**config.mk**
```make
export PLATFORM = ihp-sg13g2
export DESIGN_NAME = seq_divider
export DESIGN_NICKNAME = d
export VERILOG_FILES = /design/src/rtl/seq_divider.sv
export SDC_FILE = /design/constraint.sdc
export NUM_CORES = 1
export LEC_CHECK = 0
export BUFFER_PORTS_ARGS = -buffer_cell sg13g2_buf_4
export CAP_MARGIN = 0
export CORE_MARGIN = 22
export CORE_UTILIZATION = 48
export CTS_CLUSTER_DIAMETER = 200
export DETAILED_ROUTE_END_ITERATION = 10
export GPL_TIMING_DRIVEN = 0
export PLACE_DENSITY = 0.68
export RECOVER_POWER = 25
export REMOVE_ABC_BUFFERS = 1
export SETUP_SLACK_MARGIN = 0.5
export SYNTH_ARGS = -nofsm -noshare
export SYNTH_HDL_FRONTEND = slang
export SYNTH_SLANG_ARGS = --single-unit
```
**constraint.sdc**
```tcl
create_clock -name clk -period 5.1 [get_ports clk]
set_clock_uncertainty 0.2 [all_clocks]
set_input_delay 1.53 -clock clk [delete_from_list [all_inputs] [get_ports clk]]
set_output_delay 1.53 -clock clk [all_outputs]
set_load 0.02 [all_outputs]
```
**src/rtl/seq_divider.sv**
```systemverilog
// Sequential signed restoring divider: WIDTH_FP-bit dividend / WIDTH_IN-bit divisor,
// one quotient bit per cycle, start/done handshake with sign fix-up in a final cycle.
module seq_divider #(
  parameter int unsigned WIDTH_IN = 16,
  parameter int unsigned WIDTH_FP = 32,
  parameter int unsigned WIDTH_CO = 6
) (
  input  logic                clk,
  input  logic                reset,
  input  logic                start,
  input  logic [WIDTH_FP-1:0] dividend,
  input  logic [WIDTH_IN-1:0] divisor,
  output logic                busy,
  output logic                done,
  output logic [WIDTH_IN-1:0] quotient,
  output logic [WIDTH_IN-1:0] remainder,
  output logic                div_zero,
  output logic                overflow
);

  typedef enum logic [1:0] {S_IDLE, S_DIVIDE, S_FIX} state_t;

  localparam logic [WIDTH_FP-1:0] LIM_NEG = WIDTH_FP'(1) << (WIDTH_IN - 1);
  localparam logic [WIDTH_FP-1:0] LIM_POS = LIM_NEG - WIDTH_FP'(1);
  localparam logic [WIDTH_IN-1:0] Q_OVF   = WIDTH_IN'(1) << (WIDTH_IN - 1);

  state_t              r_state;
  state_t              w_next;
  logic [WIDTH_FP-1:0] r_dvd;
  logic [WIDTH_IN-1:0] r_dsr;
  logic [WIDTH_IN-1:0] r_acc;
  logic [WIDTH_CO-1:0] r_cnt;
  logic                r_sign_n;
  logic                r_sign_q;
  logic                r_dz;
  logic                r_done;
  logic [WIDTH_IN-1:0] r_quot;
  logic [WIDTH_IN-1:0] r_rem;
  logic                r_dz_o;
  logic                r_ovf;

  logic [WIDTH_FP-1:0] w_dvd_abs;
  logic [WIDTH_IN-1:0] w_dsr_abs;
  logic                w_dsr_zero;
  logic [WIDTH_IN:0]   w_acc_sh;
  logic [WIDTH_IN:0]   w_diff;
  logic                w_ge;
  logic                w_last;
  logic                w_ovf;
  logic [WIDTH_IN-1:0] w_q_signed;
  logic [WIDTH_IN-1:0] w_r_signed;

  // r_dvd starts as |dividend| and is shifted out MSB-first while quotient bits fill its LSB
  assign w_dvd_abs  = dividend[WIDTH_FP-1] ? (-dividend) : dividend;
  assign w_dsr_abs  = divisor[WIDTH_IN-1] ? (-divisor) : divisor;
  assign w_dsr_zero = (divisor == '0);
  assign w_acc_sh   = {r_acc, r_dvd[WIDTH_FP-1]};
  assign w_diff     = w_acc_sh - {1'b0, r_dsr};
  assign w_ge       = ~w_diff[WIDTH_IN];
  assign w_last     = (r_cnt == WIDTH_CO'(WIDTH_FP - 1));
  assign w_ovf      = r_sign_q ? (r_dvd > LIM_NEG) : (r_dvd > LIM_POS);
  assign w_q_signed = r_sign_q ? (-r_dvd[WIDTH_IN-1:0]) : r_dvd[WIDTH_IN-1:0];
  assign w_r_signed = r_sign_n ? (-r_acc) : r_acc;

  always_ff @(posedge clk or negedge reset) begin
    if (!reset) begin
      r_state <= S_IDLE;
    end else begin
      r_state <= w_next;
    end
  end

  always_comb begin
    w_next = r_state;
    case (r_state)
      S_IDLE:   if (start) w_next = w_dsr_zero ? S_FIX : S_DIVIDE;
      S_DIVIDE: if (w_last) w_next = S_FIX;
      S_FIX:    w_next = S_IDLE;
      default:  w_next = S_IDLE;
    endcase
  end

  always_comb begin
    busy      = (r_state != S_IDLE);
    done      = r_done;
    quotient  = r_quot;
    remainder = r_rem;
    div_zero  = r_dz_o;
    overflow  = r_ovf;
  end

  always_ff @(posedge clk or negedge reset) begin
    if (!reset) begin
      r_dvd    <= '0;
      r_dsr    <= '0;
      r_acc    <= '0;
      r_cnt    <= '0;
      r_sign_n <= 1'b0;
      r_sign_q <= 1'b0;
      r_dz     <= 1'b0;
      r_done   <= 1'b0;
      r_quot   <= '0;
      r_rem    <= '0;
      r_dz_o   <= 1'b0;
      r_ovf    <= 1'b0;
    end else begin
      r_done <= (r_state == S_FIX);
      case (r_state)
        S_IDLE: begin
          if (start) begin
            r_dvd    <= w_dvd_abs;
            r_dsr    <= w_dsr_abs;
            r_acc    <= '0;
            r_cnt    <= '0;
            r_sign_n <= dividend[WIDTH_FP-1];
            r_sign_q <= dividend[WIDTH_FP-1] ^ divisor[WIDTH_IN-1];
            r_dz     <= w_dsr_zero;
          end
        end
        S_DIVIDE: begin
          r_acc <= w_ge ? w_diff[WIDTH_IN-1:0] : w_acc_sh[WIDTH_IN-1:0];
          r_dvd <= {r_dvd[WIDTH_FP-2:0], w_ge};
          r_cnt <= r_cnt + WIDTH_CO'(1);
        end
        S_FIX: begin
          if (r_dz) begin
            r_quot <= '0;
            r_rem  <= '0;
            r_dz_o <= 1'b1;
            r_ovf  <= 1'b0;
          end else if (w_ovf) begin
            r_quot <= Q_OVF;
            r_rem  <= '0;
            r_dz_o <= 1'b0;
            r_ovf  <= 1'b1;
          end else begin
            r_quot <= w_q_signed;
            r_rem  <= w_r_signed;
            r_dz_o <= 1'b0;
            r_ovf  <= 1'b0;
          end
        end
        default: ;
      endcase
    end
  end

endmodule

```
==> flow_summary_export.csv, run 1 <==
group,metric,value,unit
sta,fmax,297,MHz
synthesis,synth_xor_area_frac,0.0971,
route,drtIter0Drc,378,
global_routing,antenna_found_initial,0,
outcome,failed_checks,"max-fanout violations",
clock_tree,cts_hold_buf,0,
sta,finalSetupViolations,0,
cells_and_area,num-fill-cells,1489,
synthesis,synthTopCellsByArea,"dfrbpq_1, o21ai_1, nand2_1",
clock_tree,clk_pin_slew,30,ps
sta,fin_setup_tns,0,ps
sta,worstMarginPinSlew,305,ps
floorplan,rows,43,
route,drtAntennaViolNets,0,
route,routedWlPerCell,26.3,microns
clock_tree,cts_buffer_depth,2,
sta,drv_fanout,1,
route,drc_errors,0,
synthesis,yosysTopAreaCell,"dfrbpq_1",
global_routing,track_usage,0.0819,
synthesis,synthesis.area,0.0129,sq mm
clock_tree,cts_tree,"done",
critical_path,cp.arrival,3340,ps
critical_path,cp_max_fo,5,
cells_and_area,antennaDiodeCount,0,
synthesis,synthFlopType,"dfrbpq_1",
clock_tree,clock_sinks,110,
floorplan,core-area,0.0265,sq mm
clock_tree,root_buffer,"buf_8",
floorplan,die_w,208,microns
synthesis,synthSimpleGateAreaFrac,0.231,
floorplan,dieHeight,208,microns
route,dr.pass1.iters,4,
synthesis,muxShareOfSynthArea,0.00565,
route,via_per_inst,6.36,
place,portBuffers,86,
place,hpwlAfterDp,20600,microns
job,maxCapViolCount,0,
synthesis,yosysTopAreaCellShare,0.419,
synthesis,yosys_warnings,1,
clock_tree,clk_latency,300,ps
synthesis,synth_compound_area_frac,0.171,
synthesis,synth_seq_cells,110,
clock_tree,cts_setup_buffers,0,
synthesis,postSynthAreaPerCell,14.7,sq um
clock_tree,post_cts_resized,0,
synthesis,ys_seq_area_frac,0.419,
place,placed_area,0.0139,sq mm
cells_and_area,area_delta_synth_final,14.3,%
floorplan,dieArea,0.0431,sq mm
global_routing,grt_pass1_wl,40900,microns
sta,drv_slew,0,
pwr,pwr_density_cell,298,mW/mm^2
sta,finalHoldViolCount,0,
global_routing,grt_overflow,0,
sta,layout_min_cycle_time,3360,ps
sta,slew_headroom,0.878,
route,routed_wl,25900,microns
critical_path,crit_type,"in2reg",
clock_tree,cts-htree-levels,4,
floorplan,n_tap_cell,0,
worst_hold_path,hold_class,"reg2reg",
cells_and_area,layout_common_cells,"o21ai_1, dfrbpq_1, nand2_1",
critical_path,endpoint_kind,"register",
sta,final.period_utilization,0.659,
synthesis,synth_cell_types,33,
pwr,p_leak,828,nW
route,num_vias,6263,
cells_and_area,design_area,0.0147,sq mm
place,gp_congestion,0.514,
synthesis,netlist_instances,872,
worst_hold_path,hp-start,"quotient[0]",
sta,grt_setup_unrepaired,"false",
critical_path,worstReg2RegStart,"r_dvd[1]",
cells_and_area,nNetsFinal,1036,
critical_path,startpoint,"dividend[1]",
global_routing,grt_pass1_vias,6376,
cells_and_area,mostFrequentLayoutCell,"o21ai_1",
floorplan,num_io_pins,87,
critical_path,required,5070,ps
synthesis,synth_comb_area_leader,"simple AND/OR/NAND/NOR gates",
pwr,ir_drop,0.00491,V
floorplan,start_util,0.484,
clock_tree,numCtsBuffers,17,
critical_path,cp-start-kind,"input port",
cells_and_area,drive_gt1_frac,0.115,
global_routing,grt_max_degree,17,
outcome,status,"complete, but fails checks",
-- where the power goes --
group,switching (mW),internal (mW)
Sequential,0.231,1.69
Clock,0.244,0.471
Combinational,1.00,0.730
Total,1.48,2.89
-- layout make-up --
| class | count | area [sq um] | share of cell area |
|---|---|---|---|
| clock buffer | 17 | 749 | 0.0510 |
| clock inverter | 2 | 10.9 | 0.000741 |
| inverter | 35 | 191 | 0.0130 |
| multi-input combinational | 647 | 6470 | 0.441 |
| sequential | 110 | 5390 | 0.367 |
| timing repair buffer | 174 | 1880 | 0.128 |
-- cells by family (layout without fill, tap and decap cells) --
kind of cell	count (synthesis)	in the layout
compound gates	227	227
xor+xnor	86	86
buf+inv	115	228
flops	110	110
mux	4	4
simple gates	330	330
-- cell usage after synthesis, types with 7 or more instances --
master	instances
a21o_1	7
a21oi_1	26
a22oi_1	48
and2_1	9
buf_1	56
buf_2	7
buf_4	9
buf_8	8
dfrbpq_1	110
inv_1	35
nand2_1	105
nand2b_1	24
nand3_1	33
nand4_1	7
nor2_1	29
nor2b_1	36
nor3_1	33
nor4_1	11
o21ai_1	141
or2_1	13
or4_1	8
xnor2_1	47
xor2_1	39
-- registers in the layout (all words and copies together) (netlist names) --
signal,count
r_dvd,32
done,1
r_dsr,16
overflow,1
r_state,2
r_sign_n,1
r_sign_q,1
r_dz,1
r_cnt,6
quotient,16
remainder,16
r_acc,16
div_zero,1
-- metrics by stage --
step | hold WS (ps) | total power, mW | utilization | setup WS (ps) | cells
detailed placement | 79.1 | 3.66 | 0.526 | 1410 | 966
CTS | 87.4 | 4.38 | 0.555 | 1710 | 985
global placement | 74.5 | 3.53 | 0.502 | 120 | 878
finish | 83.5 | 4.37 | 0.554 | 1740 | 985
global route | 95.2 | 4.66 | 0.554 | 1540 | 985
floorplan | 73.9 | 3.06 | - | 1340 | 792
-- worst max-delay path, stage by stage --
cell and delay, ps:
buf_4 70, or4_1 270, nor4_2 260, nand4_1 320, nand2b_1 190, nor3_1 240
nand2_2 140, nor3_2 100, nor2b_1 60, xnor2_1 90, a21oi_1 70
-- worst paths after layout --
kind / end / slack, ps / cells past startpoint
worst min register to register: quotient[0] / 80 / 2
worst max register to register: quotient[10] / 2510 / 13
worst min-delay path: quotient[0] / 80 / 2
worst max-delay path: r_dvd[30] / 1740 / 11
max in group asynchronous: r_cnt[3] / 2620 / 4
min in group asynchronous: r_dsr[15] / 1450 / 2
-- layer usage --
layer   global-route usage  wire, microns
Metal3               0.143          12800
Metal5                   0             17
Metal4            0.000626            935
Metal2               0.189          12100
(Power assumes the default switching activity.)
==> run 2, diff against run 1 <==
--- a/config.mk
+++ b/config.mk
@@ -12,7 +12,7 @@
 export CTS_CLUSTER_DIAMETER = 200
 export DETAILED_ROUTE_END_ITERATION = 10
 export GPL_TIMING_DRIVEN = 0
-export PLACE_DENSITY = 0.68
+export PLACE_DENSITY = 0.71
 export RECOVER_POWER = 25
 export REMOVE_ABC_BUFFERS = 1
 export SETUP_SLACK_MARGIN = 0.5
==> constraint.sdc (replaced) <==
create_clock -name clk -period 2.9 [get_ports clk]
set_clock_uncertainty 0.2 [all_clocks]
set_input_delay 0.87 -clock clk [delete_from_list [all_inputs] [get_ports clk]]
set_output_delay 0.87 -clock clk [all_outputs]
set_load 0.02 [all_outputs]
==> flow_summary_export.csv, run 2 (synthesis results as in run 1) <==
group,metric,value,unit
place,dp_slack,-90.8,ps
critical_path,crit_chain,"buf_16, or4_1, nor4_2, nand4_1, buf_4, or3_1, or2_1, or2_1, o21ai_1, xor2_1, o21ai_1",
pwr,seq_power_share,0.435,
floorplan,n_tap_cell,0,
cells_and_area,register_area,0.00539,sq mm
critical_path,crit_type,"in2reg",
sta,final.period_utilization,0.821,
critical_path,cp.arrival,2370,ps
route,num_vias,6467,
place,portBuffers,86,
clock_tree,cts-htree-levels,4,
clock_tree,clock_sinks,110,
clock_tree,numCtsBuffers,17,
sta,grt_setup_unrepaired,"true",
route,routedWlPerCell,26.0,microns
cells_and_area,final_util,0.566,
route,drtIter0Drc,299,
clock_tree,cts_tree,"done",
sta,finalSetupViolations,0,
pwr,p_leak,815,nW
global_routing,grt_pass1_wl,41100,microns
sta,drv_fanout,1,
critical_path,r2r_slack,620,ps
critical_path,cp_max_fo,5,
floorplan,die_w,208,microns
clock_tree,clk_latency,310,ps
sta,drv_slew,0,
route,routed_wl,26300,microns
cells_and_area,mostFrequentLayoutCell,"o21ai_1",
cells_and_area,drive_gt1_frac,0.131,
place,gp_congestion,0.517,
critical_path,cp-start-kind,"input port",
place,hpwlAfterDp,20300,microns
pwr,clkPwrFrac,0.161,
pwr,power_frac_comb,0.404,
route,metal2_length,12500,microns
floorplan,core-area,0.0265,sq mm
route,via_per_inst,6.38,
critical_path,startpoint,"dividend[1]",
outcome,status,"complete, but fails checks",
pwr,pwr_density_cell,519,mW/mm^2
route,dr_wl_metal4,883,microns
global_routing,grt_overflow,0,
route,drc_errors,0,
pwr,ir_drop,0.00589,V
pwr,p_int,5.14,mW
critical_path,cp-endpoint,"r_dvd[19]",
floorplan,num_io_pins,87,
pwr,sw_frac_of_total,0.340,
cells_and_area,largest_register_ffs,32,
critical_path,path_depth,11,
route,drtAntennaViolNets,0,
sta,fmax,420,MHz
sta,layout_min_cycle_time,2380,ps
cells_and_area,multi_input_area,0.00652,sq mm
job,maxCapViolCount,0,
clock_tree,cts_hold_buf,0,
critical_path,slowest_stage,"or4_1",
critical_path,r2r_cells,13,
floorplan,start_util,0.484,
worst_hold_path,hp-start,"quotient[0]",
cells_and_area,regMostFlops,"r_dvd",
critical_path,cp_num_buf_inv,2,
sta,slew_headroom,0.875,
outcome,failed_checks,"max-fanout violations",
clock_tree,cts_buffer_depth,2,
worst_hold_path,hold_class,"reg2reg",
floorplan,rows,43,
critical_path,slowest_delay,260,ps
route,dr.pass1.iters,5,
clock_tree,root_buffer,"buf_8",
cells_and_area,nNetsFinal,1064,
cells_and_area,num-fill-cells,1459,
critical_path,r2r_end,"quotient[7]",
critical_path,worstReg2RegStart,"r_dvd[3]",
global_routing,antenna_found_initial,0,
cells_and_area,area_delta_synth_final,16.8,%
sta,worstMarginPinSlew,313,ps
critical_path,crit_family,"simple AND/OR/NAND/NOR gates",
critical_path,required,2880,ps
clock_tree,clk_pin_slew,30,ps
sta,setup_slack,519,ps
global_routing,grt_pass1_vias,6464,
sta,finalHoldViolCount,0,
cells_and_area,layout_common_cells,"o21ai_1, dfrbpq_1, nand2_1, buf_1, buf_4",
critical_path,endpoint_kind,"register",
route,wl_metal3,12900,microns
global_routing,track_usage,0.0820,
global_routing,grt_max_degree,17,
floorplan,dieHeight,208,microns
floorplan,dieArea,0.0431,sq mm
pwr,power_switching,2.65,mW
cells_and_area,antennaDiodeCount,0,
==> run 2: through the flow <==
stage | TNS (ps) | hold slack (ps) | instance area [sq um] | power, mW | std cells
after floorplan | -1140 | 73.9 | 12100 | 5.39 | 792
after global placement | -48010 | 73.9 | 13300 | 6.22 | 878
after detailed placement | -349 | 79.0 | 13900 | 6.43 | 966
after CTS | 0 | 87.9 | 14800 | 7.73 | 991
after global routing | 0 | 95.0 | 15000 | 8.27 | 1013
final | 0 | 81.7 | 15000 | 7.79 | 1013
==> run 2: power by group through the flow <==
stage	sequential, mW	clock, mW	combinational (mW)
6_report	3.39	1.26	3.15
5_1_grt	3.44	1.33	3.50
4_1_cts	3.38	1.28	3.07
3_5_place_dp	3.40	0	3.04
3_3_place_gp	3.48	0	2.74
2_1_floorplan	3.41	0	1.98
==> run 2: area by class of cell <==
class	count	share of cell area
clock buffers	17	0.0499
inverters	35	0.0127
clock inverters	2	0.000726
flip-flops and latches	110	0.359
repair buffers	202	0.143
multi-input cells	647	0.434
==> run 2: worst min-delay path by stage <==
stage / to / slack (ps) / depth (start not counted)
2_1_floorplan: r_dvd[23] / 70 / 2
4_1_cts: quotient[0] / 90 / 2
6_report: quotient[0] / 80 / 2
5_1_grt: quotient[12] / 90 / 2
3_5_place_dp: quotient[5] / 80 / 2
3_3_place_gp: quotient[14] / 70 / 2
==> run 2: worst register-to-register path, stage delays in order, from the launching register on <==
cell,delay [ps]
dfrbpq_1,210
or4_1,260
nor4_2,140
nand2b_2,90
or4_1,220
or4_1,190
nor2_1,90
a21oi_1,100
nor2_2,120
nand2_2,70
buf_2,110
buf_4,110
buf_2,140
o21ai_1,100
==> run 2: metal layers <==
| metal | vias to the layer above | GRT usage | part of all wire |
|---|---|---|---|
| Metal1 | 3348 | - | - |
| Metal2 | 2953 | 0.188 | 0.48 |
| Metal3 | 159 | 0.143 | 0.49 |
| Metal4 | 7 | 0.00240 | 0.034 |
| Metal5 | - | 0 | 0.0013 |
==> run 2: repair_timing <==
action / 4_1_cts / 5_1_grt
setup endpoints to repair: 25 / 54
pin swaps: 5 / 6
cloned: 0 / 0
resized for setup: 6 / 17
setup buffers: 6 / 22
==> run 3, diff against run 2 <==
--- a/config.mk
+++ b/config.mk
@@ -12,7 +12,7 @@
 export CTS_CLUSTER_DIAMETER = 200
 export DETAILED_ROUTE_END_ITERATION = 10
 export GPL_TIMING_DRIVEN = 0
-export PLACE_DENSITY = 0.71
+export PLACE_DENSITY = 0.68
 export RECOVER_POWER = 25
 export REMOVE_ABC_BUFFERS = 1
 export SETUP_SLACK_MARGIN = 0.5
==> constraint.sdc (replaced) <==
create_clock -name clk -period 2.25 [get_ports clk]
set_clock_uncertainty 0.2 [all_clocks]
set_input_delay 0.675 -clock clk [delete_from_list [all_inputs] [get_ports clk]]
set_output_delay 0.675 -clock clk [all_outputs]
set_load 0.02 [all_outputs]
==> flow_summary_export.csv, run 3 (synthesis results as in run 1) <==
group,metric,value,unit
outcome,status,"complete, but fails checks",
outcome,failed_checks,"max-fanout violations, negative setup slack",
sta,finalSetupViolations,10,
route,drc_errors,0,
clock_tree,cts_buffer_depth,2,
pwr,p_leak,758,nW
sta,fin_setup_tns,-163,ps
critical_path,startpoint,"dividend[3]",
place,placed_area,0.0139,sq mm
global_routing,antenna_found_initial,0,
cells_and_area,layout_common_cells,"o21ai_1, buf_1, nand2_1",
cells_and_area,largest_register_ffs,32,
global_routing,track_usage,0.0873,
clock_tree,root_buffer,"buf_8",
place,gp_congestion,0.514,
critical_path,r2r_cells,13,
floorplan,dieArea,0.0431,sq mm
floorplan,dieHeight,208,microns
floorplan,start_util,0.484,
global_routing,grt_use_metal3,0.148,
critical_path,r2r_end,"r_acc[2]",
critical_path,worstReg2RegStart,"r_dsr[2]",
floorplan,num_io_pins,87,
critical_path,required,2220,ps
sta,grt_setup_unrepaired,"true",
route,drtAntennaViolNets,0,
clock_tree,clk_latency,300,ps
global_routing,grt_pass1_wl,43600,microns
cells_and_area,nNetsFinal,1133,
route,drtIter0Drc,424,
job,maxCapViolCount,0,
global_routing,grtUsagemetal2,0.205,
clock_tree,cts-htree-levels,4,
route,dr.pass1.iters,4,
route,via_per_inst,6.25,
pwr,ir_drop,0.0151,V
route,routed_wl,28500,microns
cells_and_area,design_area,0.0163,sq mm
sta,layout_min_cycle_time,2300,ps
global_routing,busiest_layer,"Metal2",
clock_tree,clk_pin_slew,30,ps
place,placed_cells,966,
global_routing,grt_use_metal4,0.00313,
critical_path,cp_max_fo,4,
worst_hold_path,hold_class,"reg2reg",
sta,drv_fanout,1,
place,hpwlAfterDp,20600,microns
global_routing,grt_pass1_vias,6675,
global_routing,grt_max_degree,17,
global_routing,grt_overflow,0,
sta,slew_headroom,0.899,
place,portBuffers,86,
cells_and_area,area_delta_synth_final,26.8,%
cells_and_area,regMostFlops,"r_dvd",
sta,finalHoldViolCount,0,
cells_and_area,num-fill-cells,1403,
cells_and_area,final_cells,1082,
sta,worstMarginPinSlew,253,ps
route,num_vias,6764,
floorplan,n_tap_cell,0,
clock_tree,clock_sinks,110,
critical_path,r2r_slack,-30,ps
cells_and_area,drive_gt1_frac,0.209,
floorplan,core-area,0.0265,sq mm
sta,final.period_utilization,1.02,
critical_path,endpoint_kind,"register",
floorplan,die_w,208,microns
sta,fmax,435,MHz
floorplan,rows,43,
cells_and_area,mostFrequentLayoutCell,"o21ai_1",
critical_path,cp.arrival,2270,ps
critical_path,cp-start-kind,"input port",
pwr,pwr_density_cell,652,mW/mm^2
clock_tree,cts_tree,"done",
critical_path,crit_type,"in2reg",
sta,setup_slack,-47.9,ps
route,routedWlPerCell,26.3,microns
critical_path,cp-endpoint,"r_dvd[18]",
clock_tree,numCtsBuffers,17,
cells_and_area,antennaDiodeCount,0,
sta,drv_slew,0,
-- run 3: cell types whose count changed in the layout (fill, tap and decap cells not counted), moves of 11 or more --
cell / before / now
buf_1: 105 / 138
buf_2: 12 / 26
buf_8: 2 / 13
dfrbpq_1: 107 / 93
dfrbpq_2: 3 / 17
-- run 3: worst min path at each step --
stage,from,endpoint,slack (ps),cells after the start
floorplan,r_dvd[23],r_dvd[23],70,2
CTS,quotient[4],quotient[4],90,2
detailed placement,quotient[4],quotient[4],80,2
global placement,remainder[3],remainder[3],70,2
finish,quotient[0],quotient[0],80,2
global route,quotient[0],quotient[0],90,2
-- run 3: layout make-up --
type                       count  area, sq um  area share
clock buffer                  17          749      0.0460
clock inverter                 2         10.9    0.000668
inverter                      35          201      0.0124
multi-input combinational    647         6700       0.411
sequential                   110         5420       0.333
timing repair buffer         271         3210       0.197
-- run 3: through the flow --
stage / power [mW] / util / setup slack [ps] / hold slack [ps]
finish: 10.6 / 0.614 / -47.9 / 82.7
global route: 11.3 / 0.614 / -140 / 94.7
CTS: 10.3 / 0.597 / 16.4 / 86.6
detailed placement: 8.29 / 0.526 / -588 / 79.1
global placement: 8.00 / 0.502 / -1870 / 74.5
floorplan: 6.95 / - / -657 / 73.9
-- run 3: critical path, cell delays in order --
cell and delay (ps):
buf_16 60, or4_1 230, nor4_2 170, nand4_1 160
buf_2 120, buf_2 80, or3_1 150, or2_1 140
or2_1 160, o21ai_1 130, xor2_1 140, o21ai_1 70
-- run 3: report_power, final --
| group | internal [mW] | switching [mW] | total (mW) |
|---|---|---|---|
| combinational | 2.11 | 2.54 | 4.64 |
| clock | 1.07 | 0.559 | 1.63 |
| sequential | 3.86 | 0.498 | 4.36 |
| total | 7.03 | 3.59 | 10.6 |
-- run 3: what timing repair did --
| action | in CTS | in global routing |
|---|---|---|
| pin swaps | 77 | 46 |
| hold buffers | 0 | 0 |
| setup endpoints to repair | 101 | 81 |
| setup buffers | 65 | 32 |
| hold endpoints to repair | 0 | 0 |
| resized for setup | 114 | 47 |
-- run 3: metal layers --
layer	wire length [microns]	vias up
Metal3	13400	209
Metal5	22	-
Metal4	1300	7
Metal2	13800	3057
Metal1	-	3491
